**src/rtl/pluse_sync_multi.sv**
```systemverilog
// rtl/pluse_sync_multi.sv - multi-channel event synchroniser with edge select and pending-event counters
// Optional feature macro: PLUSE_SYNC_REG_OUT_EN (registers des_pluse, one extra cycle of latency).
module pluse_sync_multi #(
  parameter int CH          = 4,
  parameter int SYNC_STAGES = 2,
  parameter int CNT_W       = 4
) (
  input  logic                  des_clk,
  input  logic                  des_rst,
  input  logic [CH-1:0]         s_pluse,
  input  logic [2*CH-1:0]       mode,
  output logic [CH-1:0]         des_pluse,
  output logic [CH-1:0]         evt_valid,
  input  logic [CH-1:0]         evt_ready,
  output logic [CH*CNT_W-1:0]   evt_cnt,
  output logic [CH-1:0]         evt_ovf,
  input  logic [CH-1:0]         ovf_clr
);

  localparam logic [CNT_W-1:0] CNT_MAX = '1;

  // Bit 0 of each chain is the first (metastable) stage.
  logic [CH-1:0][SYNC_STAGES-1:0] sync_q;
  logic [CH-1:0]                  hist_q;
  logic [CH-1:0]                  sync_last;
  logic [CH-1:0]                  evt_pulse;
  logic [CH-1:0]                  take;
  logic [CH-1:0][CNT_W-1:0]       cnt_q, cnt_d;
  logic [CH-1:0]                  valid_q, valid_d;
  logic [CH-1:0]                  ovf_q, ovf_d;

  always_ff @(posedge des_clk or posedge des_rst) begin
    if (des_rst) begin
      sync_q <= '0;
      hist_q <= '0;
    end else begin
      for (int i = 0; i < CH; i++) begin
        sync_q[i] <= {sync_q[i][SYNC_STAGES-2:0], s_pluse[i]};
      end
      hist_q <= sync_last;
    end
  end

  always_comb begin
    sync_last = '0;
    for (int i = 0; i < CH; i++) begin
      sync_last[i] = sync_q[i][SYNC_STAGES-1];
    end
  end

  always_comb begin
    evt_pulse = '0;
    for (int i = 0; i < CH; i++) begin
      case (mode[2*i +: 2])
        2'b00:   evt_pulse[i] = sync_last[i] ^ hist_q[i];
        2'b01:   evt_pulse[i] = sync_last[i] & ~hist_q[i];
        2'b10:   evt_pulse[i] = ~sync_last[i] & hist_q[i];
        default: evt_pulse[i] = 1'b0;
      endcase
    end
  end

  // A take coinciding with an event cancels it, which also keeps a full counter from overflowing.
  always_comb begin
    take    = valid_q & evt_ready;
    cnt_d   = cnt_q;
    ovf_d   = ovf_q;
    valid_d = '0;
    for (int i = 0; i < CH; i++) begin
      if (evt_pulse[i] && !take[i]) begin
        if (cnt_q[i] == CNT_MAX) begin
          ovf_d[i] = 1'b1;
        end else begin
          cnt_d[i] = cnt_q[i] + 1'b1;
        end
      end else if (!evt_pulse[i] && take[i]) begin
        cnt_d[i] = cnt_q[i] - 1'b1;
      end
      if (ovf_clr[i]) begin
        ovf_d[i] = 1'b0;
      end
      valid_d[i] = (cnt_d[i] != '0);
    end
  end

  always_ff @(posedge des_clk or posedge des_rst) begin
    if (des_rst) begin
      cnt_q   <= '0;
      valid_q <= '0;
      ovf_q   <= '0;
    end else begin
      cnt_q   <= cnt_d;
      valid_q <= valid_d;
      ovf_q   <= ovf_d;
    end
  end

  assign evt_cnt   = cnt_q;
  assign evt_valid = valid_q;
  assign evt_ovf   = ovf_q;

`ifdef PLUSE_SYNC_REG_OUT_EN
  logic [CH-1:0] pluse_q;

  always_ff @(posedge des_clk or posedge des_rst) begin
    if (des_rst) begin
      pluse_q <= '0;
    end else begin
      pluse_q <= evt_pulse;
    end
  end

  assign des_pluse = pluse_q;
`else
  assign des_pluse = evt_pulse;
`endif

endmodule

```
**config.mk**
```make
export PLATFORM = asap7
export DESIGN_NAME = pluse_sync_multi
export DESIGN_NICKNAME = d
export VERILOG_FILES = /design/src/rtl/pluse_sync_multi.sv
export SDC_FILE = /design/constraint.sdc
export NUM_CORES = 1
export LEC_CHECK = 0
export ABC_AREA = 1
export BUFFER_PORTS_ARGS = -buffer_cell BUFx2_ASAP7_75t_R
export CORE_MARGIN = 1
export CORE_UTILIZATION = 62
export CORNER = BC
export DETAILED_ROUTE_END_ITERATION = 6
export GPL_ROUTABILITY_DRIVEN = 0
export PLACE_DENSITY_LB_ADDON = 0.12
export SLEW_MARGIN = 20
export SYNTH_ARGS = -nofsm -noshare
export SYNTH_HDL_FRONTEND = slang
export SYNTH_SLANG_ARGS = --single-unit
```
**constraint.sdc**
```tcl
# times in ps, capacitances in fF
create_clock -name des_clk -period 317 [get_ports des_clk]
set_input_delay 47.55 -clock des_clk [delete_from_list [all_inputs] [get_ports des_clk]]
set_output_delay 47.55 -clock des_clk [all_outputs]
set_load 0.5 [all_outputs]
```
Word-level counts from Yosys, hierarchy flattened
Cells that the tools add are included.

storage, ports and cells
  bits in registers = 36
  input port bits = 22
  output and inout bits = 28
  logic and storage cells = 119

operators by class
  add/subtract/negate cells = 8
  eq/ne operators = 12
  mux-type cells = 28
  bitwise gates (word level) = 21
  reduce and logical (&&, ||, !) cells = 36

operators by type and width
  cell                   number
  $mux W4                12
  $add A4 B1 Y4 const B  4
  $eq A4 B4 Y1 const B   4
  $reduce_bool A2 Y1     8
  $reduce_bool A4 Y1     4
  $sub A4 B1 Y4 const B  4
  $mux W1                12
  $pmux W1 S3            4
  $and A1 B1 Y1          8
  $eq A2 B1 Y1 const B   4
  $eq A2 B2 Y1 const B   4
  $logic_and A1 B1 Y1    8
  $logic_not A1 Y1       8
  $logic_not A2 Y1       4
  $not A1 Y1             8
  $reduce_and A2 Y1      4
  $and A4 B4 Y4          1
  $xor A1 B1 Y1          4

Logic depth before layout (Yosys ltp)
Gate-level depths: netlist (run 1).

  depth after elaboration = 8
  gate-level depth with buffers = 9
  mapped depth without buffers = 9

Worst setup path before layout (run 1)
No wires, ideal clock.

  kind = register to register
  start = reg sync_q, in the netlist sync_last[2]
  end = reg valid_q[2], in the netlist evt_valid[2]
  setup time = 14.8 ps
  arrival time = 169.3 ps
  required time = 302.2 ps
  slack = 132.9 ps
  stages on the path, launching flop included = 9
  path buffers = 0
  period minus slack after synthesis = 184.1 ps
  cells stage by stage = DFFASRHQNx1 > NOR2x2 > NAND2x2 > NAND3x1 > NOR2x1 > NOR2x1 > NAND2x2 > NOR2x2 > NAND2x2

RTL lines
  what                             line  source
  start, declared                  23    logic [CH-1:0][SYNC_STAGES-1:0] sync_q;
  start signal, assigned by index  38    sync_q[i] <= {sync_q[i][SYNC_STAGES-2:0], s_pluse[i]};
  end signal, assigned             93    valid_q <= valid_d;
  end, declared                    29    logic [CH-1:0] valid_q, valid_d;

Final worst setup path (run 1)
  start = reg sync_q, in the netlist sync_last[3]
  end = out des_pluse[3]

between the ends
  word-level cells in the longest chain between the ends = 3
  elaborated cells on any way between the ends = 5
  those cells by class = mux (1); bitwise (4)

RTL lines
  what           line  source
  $not A1 Y1     57    2'b10: evt_pulse[i] = ~sync_last[i] & hist_q[i];
  $and A1 B1 Y1  57
  $pmux W1 S3 *  54    case (mode[2*i +: 2])
  end, declared  12    output logic [CH-1:0] des_pluse,

Every way passes the cells marked *; elsewhere a longest branch is shown, timed or not.

==> results of run 1 <==
-- synth_stat cells, drive strengths merged, types with 3 or more instances --
cell and number:
NAND2 45, AND4 3, INV 63, NOR3 9
NAND3 18, AND2 7, AOI21 14, XOR2 3
OAI21 24, AO21 4, NOR2 37, DFFASRHQN 36
-- per-layer routing --
metal / up-vias / wire [um] / GRT usage (%)
M1: 946 / - / -
M4: 28 / 47 / 2.81
M6: 0 / 0 / 0
M5: 0 / 22 / 2.71
M7: - / 0 / 0
M3: 106 / 297 / 16.3
M2: 1231 / 202 / 15.9
-- power by group through the flow --
stage	clock network (mW)	registers, mW	logic, mW
6_report	0.100	0.290	0.556
4_1_cts	0.101	0.291	0.560
3_5_place_dp	0	0.296	0.559
3_3_place_gp	0	0.295	0.553
2_1_floorplan	0	0.289	0.466
5_1_grt	0.106	0.294	0.584
-- sequential cells by signal, indices dropped and copies added (netlist names) --
signal     count
evt_cnt       16
hist_q         4
sync_last      4
sync_q         4
evt_ovf        4
evt_valid      4
-- cell type report --
class	instances	area (um^2)	share of cell area, %
Multi-Input combinational cell	165	20.6	45.8
Sequential cell	36	13.6	30.3
Timing Repair Buffer	50	3.66	8.13
Inverter	63	3.22	7.16
Tap cell	56	1.63	3.63
Tie cell	36	1.57	3.50
Clock buffer	7	0.671	1.49
-- logic make-up after synthesis --
| family | Yosys count | synth area share (%) |
|---|---|---|
| xor gates and xnor gates | 3 | 1.28 |
| AOI/OAI and AO/OA | 42 | 12.7 |
| and+or+nand+nor | 120 | 40.9 |
| other | 1 | 0.117 |
| buffers and inverters | 63 | 8.59 |
| DFF | 36 | 36.4 |
-- final timing paths --
path,startpoint,endpoint,depth (start not counted)
setup / recovery,sync_last[3],des_pluse[3],3
hold / removal,s_pluse[2],sync_q[4],1
setup reg to reg,sync_last[2],evt_valid[2],7
hold reg to reg,sync_q[4],sync_last[2],1
max in group asynchronous,des_rst,evt_ovf[0],3
min in group asynchronous,des_rst,evt_cnt[7],2
-- per-stage QoR --
stage	std cells	area (um^2)	setup slack, ps	power [mW]	utilization [%]
after floorplan	300	39.1	133	0.755	-
after global placement	406	44.4	128	0.847	76.0
after detailed placement	406	44.4	126	0.854	76.0
after CTS	413	45.0	99.1	0.951	77.1
after global routing	413	45.0	91.1	0.984	77.1
final	413	45.0	99.8	0.946	77.1
==> results.md, run 1 <==
Synth:
- By area the synthesized netlist is led by DFFASRHQNx1_ASAP7_75t_R, OAI21x1_ASAP7_75t_R, NAND2x2_ASAP7_75t_R, NAND2x1_ASAP7_75t_R, NOR2x1_ASAP7_75t_R.
- The cell area that synthesis handed to floorplanning was roughly 38 um^2.
- The average instance in the mapped netlist occupies 0.142 um^2.
- The cell type with the highest aggregate area in the netlist is DFFASRHQNx1_ASAP7_75t_R.
- The proportion of register bits with asynchronous set or reset after synthesis is 100%.
- The cell count after synthesis came out at 265.
- The post-synthesis sequential area ratio is 36.4%.
- The count of unique library cells instantiated by Yosys is 20.
- After synthesis the netlist holds a flip-flop and latch count of 36.
- The number of synthesis warnings is 1.
- The share of synthesized area in the top cell type comes to 36.4%.
- In the synthesized netlist the dominant register cell turns out to be DFFASRHQNx1_ASAP7_75t_R.

Placement:
- The half-perimeter wire length after detailed placement is 494 um.
- Input and output buffers added on the ports amount to 49.

Route:
- The final layout contains routed wiring with a total length of ~570 um.
- The average wire per standard cell is around 1.4 um.
- The first routing iteration left 25 violations.
- Summing over every cut layer, the via total after detailed routing is 2311.
- The count of nets left with antenna violations once routing finished came out at 0.
- The remaining routing DRC violations is 0.
- For this run, the detailed router's first-pass iteration total came to 3.
- Using the TritonRoute via totals, the vias-per-cell ratio works out to 5.60.

Worst setup path:
- At the worst endpoint, the required time is 269 ps.
- The worst register-to-register path has a setup slack of 124 ps.
- The largest driver fanout on the critical path is 4.
- For this design, the slowest cell found on the critical path is DFFASRHQNx1_ASAP7_75t_R.
- Walking the worst path, the cells encountered are NAND3x2, NAND2x2, BUFx2.
- The delay of the slowest critical-path stage is 68 ps.
- Grouping stages by cell kind, the critical path spends the most delay in flip-flops.
- The worst setup path is launched from a flip-flop.
- The critical path is of the reg -> out type.
- The buffers plus inverters on the worst setup path is 1.
- For the worst setup path, the data arrival time is 170 ps.
- The nature of the critical path endpoint is an output port.

Flow run:
- Across the run, the number of max-cap violations was 0.

Power and ir drop:
- Of the total power, registers draw a little under a third.
- The maximum vdd drop is 4000 uV.
- Of the total power, the share spent switching nets is between 40% and 50%.
- The internal portion of the total power is 0.489 mW.
- In this run the static leakage power is 22.7 nW.
- In this run, the combinational gates consume between 50% and 60% of the power.
- In this run, the clock network consumes 10.6% of the power.
- The net switching power is 0.458 mW.
- The total power divided by cell area is about 21000 nW/um^2.

Global route:
- The largest net degree at the start of global routing is 24.
- The via count of the first global-routing pass is 2380.
- For this run the aggregate overflow at the end of global routing stands at 0.
- For this run, the total global-route usage over all layers was measured as just under 8%.
- The global-route wire length before repair is ~1000 um.

STA:
- Setup repair after global routing left no endpoint under its margin.
- The final period utilization is roughly 69%.
- The final count of pins violating max slew is 0.
- The relative slew slack is 55.9%.
- The number of hold-slack violations in the final timing report is 0.
- Based on the critical path, the design can be clocked at up to ~4600 MHz.
- The final sum of negative setup slack is 0 ps.
- At the pin with the least slew margin, the transition time is 141 ps.
- Setup violations remaining at the end of the flow were counted as 0.
- The minimum hold slack is 5.93 ps.
- The clock arrives with 3.18 ps of skew.
- The routed design could run at a clock period as short as 217 ps.

CTS:
- The register clock-pin slew on the reported worst setup and hold paths is 23 ps.
- The cell at the root of the clock tree is BUFx2_ASAP7_75t_R.
- The longest clock path from root to sink contains 2 buffers.
- The worst-skew pair later-pin latency is 37 ps.
- TritonCTS built the clock tree.
- In this run, CTS created clock tree buffers numbering 5.
- Buffers added to address setup during post-CTS repair amount to 0.
- After clock tree synthesis, the repair step resized 0 gates.
- The H-tree depth reported by CTS is 2.
- Hold repair after CTS inserted 0 buffers.
- The total clock sinks is 36.

Layout:
- The top cell types in the final layout, fill and taps aside, are BUFx2_ASAP7_75t_R, INVx1_ASAP7_75t_R, DFFASRHQNx1_ASAP7_75t_R, TIEHIx1_ASAP7_75t_R, NAND2x1_ASAP7_75t_R.
- The number of diodes is 0.
- The most common library cell in the layout ignoring fill and taps is BUFx2_ASAP7_75t_R.
- The fraction of final layout cells with drive strength greater than 1 is a little under two fifths.
- The number of nets in the layout is 379.
- The area overhead of the layout relative to synthesis is 20.0%.
- Counting the fill cells in the layout gives 333.

Floorplanning:
- The horizontal die dimension is 9.78 um.
- The core region is 58.4 um^2.
- The full die area is 95.6 um^2.
- The die is 9.78 um tall.
- The total number of placement rows is 28.
- The initial utilization of the core area, before any placement, comes to roughly 64%.
- 50 I/O pins were placed.

Outcome:
- The flow ran to the end, and the final reports show no timing, DRC or antenna violations.

Hold path:
- The type of the tightest min-delay check is in -> reg.
No activity file was read; power rests on OpenSTA's default activity.
==> run 2: changes to the inputs <==
Settings changed: CORE_UTILIZATION 62 to 57.
Clock period 317 ps to 220 ps, I/O delays scaled along.
==> results.md, run 2 (synthesis gave the netlist of run 1 again) <==
CTS:
- The H-tree depth reported by CTS came to 2 (unchanged).
- The post-CTS setup buffer count was 0 (unchanged).
- The number of gates resized after cts is 0 (unchanged).
- The maximum number of buffers from clock root to sink is 2 (unchanged).
- The cell at the root of the clock tree is BUFx2_ASAP7_75t_R.
- The TritonCTS clock tree is built.
- The number of buffers created by CTS is 5 (unchanged).
- The total clock sinks came to 36 (unchanged).
- The register clock-pin slew on the reported worst setup and hold paths is 27 ps (+4 ps).
- The number of buffers inserted by hold repair at cts is 8 (+8).
- The worst-skew pair later-pin latency is 39 ps (+2 ps).

Placement:
- The worst setup slack before clock tree synthesis is 29.3 ps (-96.7 ps).
- The half-perimeter wire length after detailed placement was 488 um (-1.3%).
- The total of buffers placed on input and output ports is 49 (unchanged).
- The count of placed standard cells including taps is 409 (+0.74%).

Global route:
- The global-route wire length before repair is 996 um (+1.2%).
- The global-route congestion overflow total is 0 (unchanged).
- The via count of the first global-routing pass is 2340 (-1.7%).
- The global-route usage over all layers was 7.58% (-0.15 points).
- The largest net degree at the start of global routing is 19 (-21%).

STA:
- The final critical delay including setup and external delays is 208 ps.
- The relative slew slack is 80.5% (+25 points).
- The slew at the pin with the worst max-slew slack is 62.3 ps (-78.8 ps).
- The clock skew is 3.72 ps (+0.541 ps).
- Static timing analysis puts the maximum clock frequency at between 4000 and 5000 MHz.
- The final sum of negative setup slack is 0 ps (unchanged).
- The final period utilization is 94.3%.
- Setup repair after global routing left no endpoint under its margin.
- The post-layout worst setup margin is 12.5 ps (-87.3 ps).
- The final number of setup-violating endpoints is 0 (unchanged).
- The number of hold-slack violations in the final timing report came to 0 (unchanged).
- The final count of pins violating max slew is 0 (unchanged).

Layout:
- The post-layout utilization of the core is 73.0% (-4.1 points).
- The fraction of final layout cells with drive strength greater than 1 is 39.3% (+2.0 points).
- Leaving out fill and tap cells, the most frequent cell in the layout is BUFx2_ASAP7_75t_R.
- The number of diodes came to 0 (unchanged).
- The number of nets in the layout was 390 (+2.9%).
- The top cell types in the final layout, fill and taps aside, are BUFx2_ASAP7_75t_R, INVx1_ASAP7_75t_R, DFFASRHQNx1_ASAP7_75t_R, TIEHIx1_ASAP7_75t_R, NAND2x1_ASAP7_75t_R.
- Compared with the post-synthesis result, the final layout area differs by 22.5%.
- The number of flip-flops under the largest register name is 16 (unchanged).
- The non-filler instance count after layout is 427 (+3.4%).

Route:
- The first-pass iteration count of the detailed router is 5 (+2).
- The number of DRC markers after the initial detailed-route iteration is 38 (+52%).
- The average wire per standard cell is 1.35 um (-1.9%).
- The via-per-instance ratio is 5.49 (-1.9%).
- The remaining routing DRC violations is 0 (unchanged).
- The total number of vias was 2344 (+1.4%).
- The total wirelength of the detailed-routed design was 577 um (+1.4%).
- The remaining antenna violation count after routing is 0 (unchanged).

Floorplanning:
- The horizontal die dimension came to 10.1 um (+3.4%).
- The total core area was 63.0 um^2 (+7.9%).
- The boundary pin count is 50 (unchanged).
- The die height is 10.1 um (+3.4%).
- The starting utilization of the core area is 59.6% (-4.7 points).
- The full die area was 102 um^2 (+6.9%).
- The total number of placement rows is 29 (+3.6%).

Worst setup path:
- The largest driver fanout on the critical path is 4 (unchanged).
- The register-to-register path setup slack came to 27 ps (-98 ps).
- The critical path is of the reg -> out type.
- The worst register-to-register path begins at sync_last[3].
- The startpoint kind of the worst setup timing path is a flip-flop.
- The data required time of the critical path came to 187 ps (-82 ps).
- The nature of the critical path endpoint is an output port.
- The length in cells of the worst reg-to-reg path is 6 (-1).
- The arrival time at the worst endpoint was 175 ps (+5 ps).
- The endpoint identified for the worst register-to-register timing path is evt_valid[3].

Hold path:
- The worst hold path begins at s_pluse[2].
- The type of the tightest min-delay check is in -> reg.
- The path with the worst hold slack has its endpoint at sync_q[4].
- The instance count along the most critical hold path is 2 (+1).

Power and ir drop:
- The leakage power is 23.3 nW (+2.5%).
- The total power divided by cell area is 30000 nW/um^2 (+43%).
- The maximum vdd drop is 5870 uV (+47%).
- The overall power came to 1.38 mW (+46%).

Outcome:
- The run finished with clean final reports.

Flow run:
- The max capacitance violation total is 0 (unchanged).
run 2: cell count changes in the layout (fill, tap and decap cells not counted):
cell | previous run | this run
BUFx2_ASAP7_75t_R | 55 | 64
BUFx3_ASAP7_75t_R | 1 | 2
INVx3_ASAP7_75t_R | 6 | 7
INVx4_ASAP7_75t_R | 0 | 1
run 2: worst max path at each step:
stage,start,endpoint,cells past startpoint
floorplan,sync_last[2],evt_valid[2],8
global placement,sync_last[2],evt_valid[2],8
detailed placement,sync_last[2],evt_valid[2],8
CTS,sync_last[0],des_pluse[0],3
global route,sync_last[0],des_pluse[0],3
finish,sync_last[0],des_pluse[0],3
run 2: critical path, cell delays in order, from the launching register on:
cell and delay (ps):
DFFASRHQNx1_ASAP7_75t_R 69, NAND3x2_ASAP7_75t_R 34, NAND2x2_ASAP7_75t_R 13, BUFx2_ASAP7_75t_R 16
run 2: report_power, final:
group	internal [mW]	switching, mW
Combinational	0.316	0.490
Sequential	0.325	0.0943
Clock	0.0670	0.0895
Total	0.707	0.674
run 2: layer usage:
metal	vias up	routed length, um	global-route usage [%]
M2	1244	197	14.9
M5	0	25	2.96
M4	31	48	2.72
M1	968	-	-
M3	101	305	16.3
M6	0	0	0
M7	-	0	0
run 2: area by class of cell:
cell class                 instances  area, um^2
tap                               58        1.69
timing repair buffer              61        4.48
multi-input combinational        165        20.6
clock inverter                     2       0.160
clock buffer                       6       0.598
fill                             338        17.0
sequential                        36        13.6
inverter                          63        3.22
tie                               36        1.57
run 2: metrics by stage:
stage | cell area, um^2 | hold WS, ps
6_report | 46.0 | 2.77
5_1_grt | 46.0 | 0.415
3_3_place_gp | 44.5 | 31.1
4_1_cts | 45.8 | 0.788
2_1_floorplan | 39.1 | 23.0
3_5_place_dp | 44.5 | 31.3
